### config.mk
export PLATFORM = asap7
export DESIGN_NAME = bank_cmd_scheduler
export DESIGN_NICKNAME = d
export VERILOG_FILES = /design/src/rtl/bank_cmd_scheduler.sv
export SDC_FILE = /design/constraint.sdc
export NUM_CORES = 1
export LEC_CHECK = 0
export ABC_AREA = 1
export BUFFER_PORTS_ARGS = -buffer_cell BUFx4_ASAP7_75t_R
export CAP_MARGIN = 20
export CORE_MARGIN = 1
export CORE_UTILIZATION = 58
export CORNER = TC
export CTS_CLUSTER_DIAMETER = 30
export DETAILED_ROUTE_END_ITERATION = 6
export PLACE_DENSITY_LB_ADDON = 0.12
export RECOVER_POWER = 50
export SYNTH_ARGS = -nofsm -noshare
export SYNTH_HDL_FRONTEND = slang
export SYNTH_SLANG_ARGS = --single-unit
### constraint.sdc
# times in ps, capacitances in fF
create_clock -name clk -period 630 [get_ports clk]
set_input_delay 126 -clock clk [delete_from_list [all_inputs] [get_ports clk]]
set_output_delay 126 -clock clk [all_outputs]
set_load 2 [all_outputs]
### src/rtl/bank_cmd_scheduler.sv
// Per-bank DRAM command sequencer: turns read/write requests into ACT/RD/WR/PRE
// sequences under an open-page policy and inserts REFRESH on demand, enforcing
// tRCD, tRP, tRAS and tRFC with saturating down-counters.
// Optional build macro: BANK_SCHED_STATS_EN adds hit/miss/refresh counters.
module bank_cmd_scheduler #(
  parameter int unsigned RANK      = 0,
  parameter int unsigned BANKGROUP = 0,
  parameter int unsigned BANK      = 0,
  parameter int unsigned ROW_LSB   = 10,
  parameter int unsigned T_RCD     = 14,
  parameter int unsigned T_RP      = 14,
  parameter int unsigned T_RAS     = 33,
  parameter int unsigned T_RFC     = 260,
  parameter int unsigned CNT_W     = 9
) (
  input  logic        clk,
  input  logic        reset,
  input  logic        req_valid,
  output logic        req_ready,
  input  logic [31:0] req_addr,
  input  logic [31:0] req_data,
  input  logic        req_is_write,
  input  logic [31:0] req_id,
  input  logic        ref_req,
  output logic        ref_ack,
  output logic        cmd_valid,
  output logic        cmd_cs,
  output logic        cmd_ras,
  output logic        cmd_cas,
  output logic        cmd_we,
  output logic [31:0] cmd_addr,
  output logic [31:0] cmd_data,
  output logic [31:0] cmd_id,
  output logic        row_open,
  output logic        busy
`ifdef BANK_SCHED_STATS_EN
  ,
  output logic [31:0] stat_hits,
  output logic [31:0] stat_misses,
  output logic [31:0] stat_refs
`endif
);

  localparam int unsigned RowW = 32 - ROW_LSB;

  localparam logic [2:0] StIdle        = 3'd0;
  localparam logic [2:0] StActivating  = 3'd1;
  localparam logic [2:0] StOpen        = 3'd2;
  localparam logic [2:0] StPrecharging = 3'd3;
  localparam logic [2:0] StRefresh     = 3'd4;

  // {cs, ras, cas, we}
  localparam logic [3:0] CmdNop = 4'b1111;
  localparam logic [3:0] CmdRef = 4'b0001;
  localparam logic [3:0] CmdPre = 4'b0010;
  localparam logic [3:0] CmdAct = 4'b0011;
  localparam logic [3:0] CmdRd  = 4'b0101;
  localparam logic [3:0] CmdWr  = 4'b0100;

  localparam logic [CNT_W-1:0] RcdLd = CNT_W'(T_RCD - 1);
  localparam logic [CNT_W-1:0] RpLd  = CNT_W'(T_RP - 1);
  localparam logic [CNT_W-1:0] RasLd = CNT_W'(T_RAS - 1);
  localparam logic [CNT_W-1:0] RfcLd = CNT_W'(T_RFC - 1);

  // Elaboration-time sanity: every timing must be nonzero and its reload fit the timer
  if (T_RCD < 1 || T_RP < 1 || T_RAS < 1 || T_RFC < 1 || ROW_LSB > 31 ||
      T_RCD > (32'd1 << CNT_W) || T_RP > (32'd1 << CNT_W) ||
      T_RAS > (32'd1 << CNT_W) || T_RFC > (32'd1 << CNT_W)) begin : g_param_err
    $error("bank_cmd_scheduler r%0d/bg%0d/b%0d: bad timing parameters", RANK, BANKGROUP, BANK);
  end

  logic [2:0]       state_q, state_d;
  logic [RowW-1:0]  open_row_q, open_row_d;
  logic [CNT_W-1:0] wait_q, wait_d;
  logic [CNT_W-1:0] ras_q, ras_d;
  logic [3:0]       cmd_code;
  logic [3:0]       rdwr_code;
  logic [31:0]      rdwr_data;
  logic [RowW-1:0]  req_row;
  logic             row_hit;

  assign req_row   = req_addr[31:ROW_LSB];
  assign row_hit   = (req_row == open_row_q);
  assign rdwr_code = req_is_write ? CmdWr : CmdRd;
  assign rdwr_data = req_is_write ? req_data : 32'd0;

  assign {cmd_cs, cmd_ras, cmd_cas, cmd_we} = cmd_code;
  assign row_open = (state_q == StOpen);
  assign busy     = (state_q != StIdle);

  // Next-state, timer and command decode; outputs forced to NOP while reset is asserted
  always_comb begin
    state_d    = state_q;
    open_row_d = open_row_q;
    wait_d     = (wait_q == '0) ? '0 : wait_q - CNT_W'(1);
    ras_d      = (ras_q == '0) ? '0 : ras_q - CNT_W'(1);
    cmd_code   = CmdNop;
    cmd_valid  = 1'b0;
    cmd_addr   = 32'd0;
    cmd_data   = 32'd0;
    cmd_id     = 32'd0;
    req_ready  = 1'b0;
    ref_ack    = 1'b0;
    if (!reset) begin
      case (state_q)
        StIdle: begin
          if (ref_req) begin
            cmd_code  = CmdRef;
            cmd_valid = 1'b1;
            ref_ack   = 1'b1;
            wait_d    = RfcLd;
            state_d   = StRefresh;
          end else if (req_valid) begin
            cmd_code   = CmdAct;
            cmd_valid  = 1'b1;
            cmd_addr   = req_addr;
            cmd_id     = req_id;
            open_row_d = req_row;
            wait_d     = RcdLd;
            ras_d      = RasLd;
            state_d    = StActivating;
          end
        end
        StActivating: begin
          if (wait_q == '0) begin
            state_d = StOpen;
            // A withdrawn request leaves the row open with nothing issued
            if (req_valid) begin
              cmd_code  = rdwr_code;
              cmd_valid = 1'b1;
              cmd_addr  = req_addr;
              cmd_data  = rdwr_data;
              cmd_id    = req_id;
              req_ready = 1'b1;
            end
          end
        end
        StOpen: begin
          if (ref_req && ras_q == '0) begin
            cmd_code   = CmdPre;
            cmd_valid  = 1'b1;
            wait_d     = RpLd;
            open_row_d = '0;
            state_d    = StPrecharging;
          end else if (req_valid && row_hit) begin
            cmd_code  = rdwr_code;
            cmd_valid = 1'b1;
            cmd_addr  = req_addr;
            cmd_data  = rdwr_data;
            cmd_id    = req_id;
            req_ready = 1'b1;
          end else if (req_valid && ras_q == '0) begin
            cmd_code   = CmdPre;
            cmd_valid  = 1'b1;
            cmd_addr   = req_addr;
            cmd_id     = req_id;
            wait_d     = RpLd;
            open_row_d = '0;
            state_d    = StPrecharging;
          end
        end
        StPrecharging, StRefresh: begin
          if (wait_q == '0) state_d = StIdle;
        end
        default: state_d = StIdle;
      endcase
    end
  end

  // State, open row and timing counters
  always_ff @(posedge clk or posedge reset) begin
    if (reset) begin
      state_q    <= StIdle;
      open_row_q <= '0;
      wait_q     <= '0;
      ras_q      <= '0;
    end else begin
      state_q    <= state_d;
      open_row_q <= open_row_d;
      wait_q     <= wait_d;
      ras_q      <= ras_d;
    end
  end

`ifdef BANK_SCHED_STATS_EN
  logic [31:0] hits_q, misses_q, refs_q;

  // Event counters; a grant while OPEN is always a row hit
  always_ff @(posedge clk or posedge reset) begin
    if (reset) begin
      hits_q   <= 32'd0;
      misses_q <= 32'd0;
      refs_q   <= 32'd0;
    end else begin
      if (state_q == StOpen && req_ready) hits_q <= hits_q + 32'd1;
      if (cmd_valid && cmd_code == CmdAct) misses_q <= misses_q + 32'd1;
      if (ref_ack) refs_q <= refs_q + 32'd1;
    end
  end

  assign stat_hits   = hits_q;
  assign stat_misses = misses_q;
  assign stat_refs   = refs_q;
`endif

endmodule

==> flow_summary.yaml, run 1 <==
routing:
  wl_m2_um: 728
  wl_um: 1990
  vias: 6994
  drt_pre_antenna_iters: 4
  wl_per_cell_um: 1.94
  vias_per_cell: 6.84
  drtIter0Drc: 87
  wl_m4_um: 273
  drcViolationCount: 0
  dr_wl_m3_um: 921
  postRouteAntennaNets: 0
cts:
  root_buffer: "BUFx4"
  htree_levels: 2
  cts_hold_buffers: 0
  cts_made_buffers: 5
  ctsResizeCount: 0
  clk_latency_ps: 61
  clkTransAtPathRegs_ps: 31
  cts.sinks: 43
  cts_max_path_buffers: 2
  cts_setup_buffers: 0
  tritoncts: "done"
floorplanning:
  start_util_pct: 59.2
  core_um2: 137
  io_pins: 206
  rows: 43
  fp.dieW_um: 13.8
  fp.dieArea_um2: 191
  die_h_um: 13.8
yosys:
  synthTopCellsByArea: "DFFASRHQNx1 (20%), AOI21x1 (16%), NAND2x1 (14%), NAND3x1 (5.9%), OAI21x1 (5.9%)"
  ys_seq_elements: 43
  synth-async-reset-ratio_pct: 100
  ys_warn_count: 1
  yosys.area.top_type: "DFFASRHQNx1"
  syn_inst: 720
  ys_types: 33
  yosysSeqAreaShare_pct: 20.1
  syn_area_um2: 80.9
  yosysMostFrequentCell: "NAND2x1"
  yosys.area.top_type_share_pct: 20.1
  avgSynthCellArea_um2: 0.112
  ys_top_cells_by_count: "NAND2x1 (133), AOI21x1 (114), INVx1 (104), NOR2x1 (50), DFFASRHQNx1 (43)"
  yosys_most_used_dff: "DFFASRHQNx1"
place:
  gp_congestion: 0.607
  io_buffer_count: 205
  dpl.hpwl_um: 1620
  dp_slack_ps: 66.5
timing:
  layout_setup_ws_ps: 24.0
  fmax_mhz: 1650
  timing.final.hold_violations: 0
  max_slew_margin_pct: 21.7
  worst_pin_slew_ps: 251
  fin_crit_ps: 606
  post-route-period-util_pct: 96.2
  finClkSkew_ps: 5.21
  drv_slew: 0
  rsz0062_at_grt: "no"
  tns_ps: 0
  setup_viol: 0
setup_path:
  cp_top_family: "simple AND/OR/NAND/NOR gates"
  r2r_slack_ps: 171
  endpoint: "cmd_addr[16]"
  crit_path_start: "wait_q[0]"
  critical_path.max_fanout: 20
  start_kind: "register"
  slowest_stage: "DFFASRHQNx1"
  cp-end-kind: "primary output"
  r2r_end: "wait_q[1]"
  cp_num_cells: 9
  r2r_cells: 9
  worstPathCellList: "AND4x2 > NAND3x1 > NOR2x1 > NAND3x2 > NOR2x2 > NAND2x2 > BUFx3 > AOI21x1 > BUFx4"
  critPathKind: "reg -> out"
  crit_buf_inv: 2
  cp_data_required_time_ps: 504
  cp.arrival_ps: 480
  cpPeakStageDelay_ps: 82
  r2r-start: "state_q[1]"
power_and_ir_drop:
  switchingPower_mw: 0.362
  switching_share_pct: 52.3
  p_leak_nw: 88.1
  p_int_mw: 0.330
  pwr_density_cell_mw_per_mm2: 6640
  combinationalPowerShare_pct: 68.5
  seqPwrFrac_pct: 24.2
  total_power_mw: 0.693
  vdd_drop_max_mv: 3.15
  power_frac_clock_pct: 7.3
layout:
  fin_nets: 1037
  diodes: 0
  drive_gt1_share_pct: 31.4
  nFillCells: 732
  syn_to_final_growth_pct: 28.9
global_route:
  use_m4_pct: 3.34
  grt_remaining_overflow: 0
  grtUsageTotal_pct: 12.5
  grt_pass1_wl_um: 3150
  grt_max_degree: 65
  gr-usage-m3_pct: 24.3
  grt_use_m2_pct: 30.4
  grt_busiest_layer: "M2"
  grt_pass1_vias: 6286
min_path:
  hold_class: "reg -> reg"
  hold_path.startpoint: "open_row_q[9]"
  hold_path_depth: 3
run:
  maxCapViolCount: 0
run_status:
  status: "completed"
==> cell type report <==
class | count | area [um^2] | share of cell area, %
sequential | 43 | 16.3 | 15.6
clock inverter | 3 | 0.539 | 0.517
clock buffer | 5 | 0.510 | 0.490
multi-input combinational | 519 | 55.6 | 53.3
tie | 43 | 1.88 | 1.80
inverter | 106 | 4.65 | 4.46
timing repair buffer | 218 | 22.3 | 21.4
tap | 86 | 2.51 | 2.41
==> worst reg2reg max path, delay by kind of cell (launching register included) <==
family	cells	stage delay, ps
flip-flops	1	79
AND/OR/NAND/NOR	3	112
buffers and inverters	4	192
AO/OA/AOI/OAI	2	63
==> power by group through the flow <==
| stage | Combinational (mW) | Sequential (mW) | Clock, mW |
|---|---|---|---|
| global placement | 0.465 | 0.169 | 0 |
| floorplan | 0.407 | 0.166 | 0 |
| global route | 0.495 | 0.170 | 0.0535 |
| detailed placement | 0.474 | 0.171 | 0 |
| CTS | 0.475 | 0.168 | 0.0509 |
| finish | 0.474 | 0.168 | 0.0506 |
==> sequential cells by signal, indices dropped and copies added, names as in the netlist <==
register and flops:
open_row_q 22, ras_q 9, state_q 3, wait_q 9
==> routing by layer <==
| metal | vias to the layer above | part of all wire [%] |
|---|---|---|
| M1 | 2680 | - |
| M2 | 3697 | 37 |
| M3 | 536 | 46 |
| M4 | 79 | 14 |
| M5 | 2 | 3.1 |
| M6 | 0 | 0 |
| M7 | - | 0 |
==> through the flow <==
stage / utilization [%] / area (um^2) / hold slack [ps] / cells
detailed placement: 75.6 / 103 / 71.9 / 1015
floorplan: - / 82.7 / 66.4 / 762
CTS: 76.4 / 104 / 70.8 / 1023
global placement: 75.6 / 103 / 70.1 / 1015
global route: 76.3 / 104 / 73.6 / 1023
finish: 76.3 / 104 / 70.4 / 1023
==> worst min path at each step <==
stage | to | slack (ps)
2_1_floorplan | state_q[2] | 66
3_3_place_gp | open_row_q[1] | 70
3_5_place_dp | state_q[0] | 72
4_1_cts | state_q[0] | 71
5_1_grt | state_q[2] | 74
6_report | open_row_q[9] | 70
==> cell families after synthesis <==
group	count (synthesis)	share of synthesized area, %
AOI/OAI and AO/OA	182	26.1
other	1	0.0541
DFF	43	20.1
xor gates and xnor gates	22	4.36
buffers and inverters	157	11.0
and+or+nand+nor	315	38.3
==> cells in the final DEF (no fill, tap or decap), types with 15 or more instances in the layout <==
master / instances
BUFx4: 209
NAND2x1: 134
AOI21x1: 114
INVx1: 105
NOR2x1: 50
DFFASRHQNx1: 43
TIEHIx1: 43
OAI21x1: 41
OR3x1: 35
AND2x2: 32
NAND3x1: 30
AO21x1: 15
Note: power is estimated with default switching activity, not from simulation.
==> inputs of run 2 (changes only) <==
- CORE_UTILIZATION: 58 -> 54
- clock period: 630 -> 680 ps (I/O delays scaled with it)
==> flow_summary.yaml, run 2 (synthesis results as in run 1) <==
floorplanning:
  die_h_um: 14.2
  rows: 45
  io_pins: 206
  fp.dieArea_um2: 203
  core_um2: 148
  start_util_pct: 54.6
  fp.dieW_um: 14.2
routing:
  wl_per_cell_um: 1.97
  drtIter0Drc: 184
  postRouteAntennaNets: 0
  vias: 6914
  wl_um: 2020
  vias_per_cell: 6.75
  drt_pre_antenna_iters: 4
  drcViolationCount: 0
setup_path:
  r2r-start: "state_q[1]"
  cp-end-kind: "primary output"
  cp.arrival_ps: 508
  cp_data_required_time_ps: 544
  r2r_slack_ps: 194
  r2r_cells: 8
  critPathKind: "reg -> out"
  crit_path_start: "state_q[1]"
  start_kind: "register"
  r2r_end: "wait_q[1]"
  endpoint: "cmd_addr[2]"
  critical_path.max_fanout: 57
place:
  gp_congestion: 0.618
  dpl.hpwl_um: 1620
  io_buffer_count: 205
global_route:
  grtUsageTotal_pct: 12.0
  grt_pass1_vias: 6309
  grt_max_degree: 80
  grt_pass1_wl_um: 3140
  grt_remaining_overflow: 0
cts:
  clk_latency_ps: 60
  tritoncts: "done"
  root_buffer: "BUFx4"
  ctsResizeCount: 0
  cts_hold_buffers: 0
  cts_max_path_buffers: 2
  cts.sinks: 43
  cts_made_buffers: 5
  cts_setup_buffers: 0
  clkTransAtPathRegs_ps: 30
  htree_levels: 2
timing:
  post-route-period-util_pct: 94.7
  worst_pin_slew_ps: 242
  fmax_mhz: 1550
  finClkSkew_ps: 4.80
  holdWs_ps: 69.1
  timing.final.hold_violations: 0
  max_slew_margin_pct: 24.4
  fin_crit_ps: 644
  drv_slew: 0
  setup_viol: 0
  rsz0062_at_grt: "no"
  tns_ps: 0
layout:
  largest_reg_flops: 22
  diodes: 0
  top_regs: "open_row_q: 22 flops, ras_q: 9 flops, wait_q: 9 flops"
  drive_gt1_share_pct: 31.0
  fin_nets: 1034
  nFillCells: 812
  most-common-layout-cells: "BUFx4 (209), NAND2x1 (134), AOI21x1 (114)"
  regMostFlops: "open_row_q"
  syn_to_final_growth_pct: 28.3
  final_common_cell: "BUFx4"
power_and_ir_drop:
  p_leak_nw: 87.3
  vdd_drop_max_mv: 1.98
  pwr_density_cell_mw_per_mm2: 6160
run_status:
  status: "completed"
run:
  maxCapViolCount: 0
min_path:
  hold_class: "reg -> reg"
## run 2: cell count changes in the layout (fill, tap and decap cells not counted)
cell / delta
INVx5: +1
BUFx6f: -1
INVx6: -1
BUFx3: -2
CKINVDCx5p33: -1
INVx1: +1
INVx2: -1
INVx4: +1
## run 2: metal layers
| layer | up-vias | wire length (um) | global-route usage, % |
|---|---|---|---|
| M5 | 0 | 81 | 3.06 |
| M4 | 82 | 335 | 4.35 |
| M3 | 489 | 912 | 23.4 |
| M2 | 3668 | 692 | 28.1 |
| M6 | 0 | 0 | 0 |
| M1 | 2675 | - | - |
| M7 | - | 0 | 0 |
## run 2: worst min-delay path by stage
stage	start	endpoint	slack, ps	cells after the start
after CTS	open_row_q[3]	open_row_q[3]	69	3
after global routing	open_row_q[3]	open_row_q[3]	72	3
after global placement	open_row_q[3]	open_row_q[3]	70	3
after floorplan	state_q[2]	state_q[2]	66	1
after detailed placement	open_row_q[3]	open_row_q[3]	70	3
final	open_row_q[3]	open_row_q[3]	69	3
## run 2: final cells by class
type | instances | area, um^2 | area share (%)
Clock inverter | 3 | 0.292 | 0.281
Clock buffer | 5 | 0.510 | 0.492
Sequential cell | 43 | 16.3 | 15.7
Tap cell | 90 | 2.62 | 2.53
Timing Repair Buffer | 215 | 22.0 | 21.2
Tie cell | 43 | 1.88 | 1.81
Inverter | 106 | 4.64 | 4.47
Multi-Input combinational cell | 519 | 55.6 | 53.6
## run 2: through the flow
step | utilization [%] | total power [mW] | cells | worst slack (ps) | cell area [um^2]
finish | 70.0 | 0.640 | 1024 | 36.3 | 104
global route | 70.0 | 0.664 | 1024 | 26.8 | 104
CTS | 70.1 | 0.641 | 1024 | 74.7 | 104
detailed placement | 69.6 | 0.596 | 1016 | 91.2 | 103
global placement | 69.6 | 0.588 | 1016 | 97.9 | 103
floorplan | - | 0.531 | 762 | 168 | 82.7
## run 2: power by group
part	internal (mW)	leakage, nW	total (mW)	switching, mW
Sequential	0.118	7.15	0.156	0.0375
Combinational	0.171	79.2	0.438	0.268
Clock	0.0160	0.955	0.0455	0.0295
Total	0.305	87.3	0.640	0.335
## run 2: worst max-delay path, cell delays in order (launching register included)
cell and delay [ps]:
DFFASRHQNx1 80, INVx1 26, AND3x1 70, NOR2x1 32, AO21x1 30, INVx1 51, BUFx10 56, NAND2x1 21
AOI21x1 17, BUFx4 32
==> inputs of run 3 (changes only) <==
- ABC_AREA: 1 -> 0
- CORE_UTILIZATION: 54 -> 48
==> flow_summary.yaml, run 3 <==
yosys:
  syn_area_um2: 50.2
  yosys.area.top_type: "DFFASRHQNx1"
  yosysSeqAreaShare_pct: 32.4
  synth-async-reset-ratio_pct: 100
  yosysMostFrequentCell: "AND2x2"
  syn_inst: 377
  synthTopCellsByArea: "DFFASRHQNx1 (32%), AND2x2 (15%), OAI21x1 (6.5%), AND2x4 (5.8%), XOR2x2 (5.4%)"
  yosys.area.top_type_share_pct: 32.4
  yosys_most_used_dff: "DFFASRHQNx1"
  ys_top_cells_by_count: "AND2x2 (89), DFFASRHQNx1 (43), INVx1 (33), OAI21x1 (28), OR3x1 (25)"
  ys_types: 34
  avgSynthCellArea_um2: 0.133
  ys_warn_count: 1
  ys_seq_elements: 43
run_status:
  status: "completed"
cts:
  clkTransAtPathRegs_ps: 38
  cts_setup_buffers: 0
  clk_latency_ps: 56
  cts_max_path_buffers: 2
  ctsResizeCount: 0
  tritoncts: "done"
  cts_hold_buffers: 0
  cts.sinks: 43
  cts_made_buffers: 5
  htree_levels: 2
  root_buffer: "BUFx2"
layout:
  most-common-layout-cells: "BUFx4 (205), AND2x2 (89), DFFASRHQNx1 (43), TIEHIx1 (43), INVx1 (34)"
  largest_reg_flops: 22
  diodes: 0
  fin_nets: 718
  regMostFlops: "open_row_q"
  drive_gt1_share_pct: 61.3
  utilization_pct: 72.9
  syn_to_final_growth_pct: 47.2
  final_common_cell: "BUFx4"
  instances_no_fill: 692
  top_regs: "open_row_q: 22 flops, ras_q: 9 flops, wait_q: 9 flops"
place:
  gp_congestion: 0.567
  io_buffer_count: 205
  dp_cells: 684
  dpl.hpwl_um: 1170
setup_path:
  cp.arrival_ps: 494
  cp_data_required_time_ps: 544
  critical_path.max_fanout: 32
  start_kind: "register"
  cp-end-kind: "primary output"
  critPathKind: "reg -> out"
  r2r_slack_ps: 265
power_and_ir_drop:
  switching_share_pct: 37.8
  combinationalPowerShare_pct: 54.3
  vdd_drop_max_mv: 1.86
  p_leak_nw: 78.2
  pwr_density_cell_mw_per_mm2: 5950
  p_int_mw: 0.274
  seqPwrFrac_pct: 36.1
  switchingPower_mw: 0.166
  power_frac_clock_pct: 9.6
  total_power_mw: 0.440
timing:
  post-route-period-util_pct: 92.6
  timing.final.hold_violations: 0
  worst_pin_slew_ps: 155
  tns_ps: 0
  finClkSkew_ps: 5.75
  holdWs_ps: 55.6
  max_slew_margin_pct: 51.7
  fmax_mhz: 1590
  fin_crit_ps: 630
  setup_viol: 0
  drv_slew: 0
  rsz0062_at_grt: "no"
run:
  maxCapViolCount: 0
routing:
  drcViolationCount: 0
  postRouteAntennaNets: 0
  vias: 4387
  wl_per_cell_um: 2.00
  drt_pre_antenna_iters: 4
  vias_per_cell: 6.34
  drtIter0Drc: 73
  wl_um: 1380
global_route:
  grt_remaining_overflow: 0
  grt_pass1_wl_um: 2120
  grtUsageTotal_pct: 11.0
  grt_max_degree: 65
  grt_pass1_vias: 4011
min_path:
  hold_class: "reg -> reg"
floorplanning:
  start_util_pct: 49.5
  core_um2: 101
  io_pins: 206
  fp.dieW_um: 12.2
  die_h_um: 12.2
  fp.dieArea_um2: 150
  rows: 37
==> run 3: through the flow <==
step                      instance area, um^2  setup slack (ps)
after floorplan                          52.1               166
final                                    74.0              50.2
after detailed placement                 73.5              79.9
after global placement                   73.4              83.8
after CTS                                74.3              75.4
after global routing                     74.0              31.2
==> run 3: critical path: stages, from the launching register on <==
cell and delay [ps]:
DFFASRHQNx1 81, AND5x1 64, AND4x1 60, AOI21x1 34, AND4x1 34, OA211x2 83
AND2x2 44, BUFx4 28
==> run 3: cell families after synthesis <==
logic type	count (synthesis)	synth area share [%]
compound gates	78	17.6
xor+xnor	22	7.02
buf+inv	52	7.23
flops	43	32.4
other cells	1	0.0871
simple gates	181	35.7
==> run 3: final cells by class <==
cell class | instances | area [um^2]
Multi-Input combinational cell | 281 | 30.1
Fill cell | 573 | 27.4
Timing Repair Buffer | 209 | 21.3
Sequential cell | 43 | 16.3
Tap cell | 74 | 2.16
Tie cell | 43 | 1.88
Inverter | 34 | 1.49
Clock buffer | 7 | 0.714
Clock inverter | 1 | 0.0875
==> run 3: worst paths after layout <==
path	from	to	cells after the start
max	ras_q[0]	cmd_data[20]	7
min	open_row_q[21]	open_row_q[21]	1
min in group asynchronous	reset	state_q[1]	2
max reg2reg	ras_q[0]	open_row_q[10]	7
max in group asynchronous	reset	open_row_q[11]	3
min reg2reg	open_row_q[21]	open_row_q[21]	1
==> run 3: per-layer routing <==
| layer | routed length [um] | track usage (%) | vias to the layer above |
|---|---|---|---|
| M6 | 0 | 0 | 0 |
| M4 | 195 | 5.05 | 90 |
| M7 | 0 | 0 | - |
| M1 | - | - | 1675 |
| M2 | 476 | 23.7 | 2273 |
| M5 | 59 | 3.01 | 0 |
| M3 | 649 | 22.0 | 349 |
==> run 3: power by group through the flow <==
| stage | registers (mW) | clock network, mW | logic (mW) |
|---|---|---|---|
| after floorplan | 0.158 | 0 | 0.188 |
| after global placement | 0.161 | 0 | 0.236 |
| after detailed placement | 0.163 | 0 | 0.240 |
| after CTS | 0.160 | 0.0430 | 0.241 |
| after global routing | 0.162 | 0.0449 | 0.250 |
| final | 0.159 | 0.0422 | 0.239 |
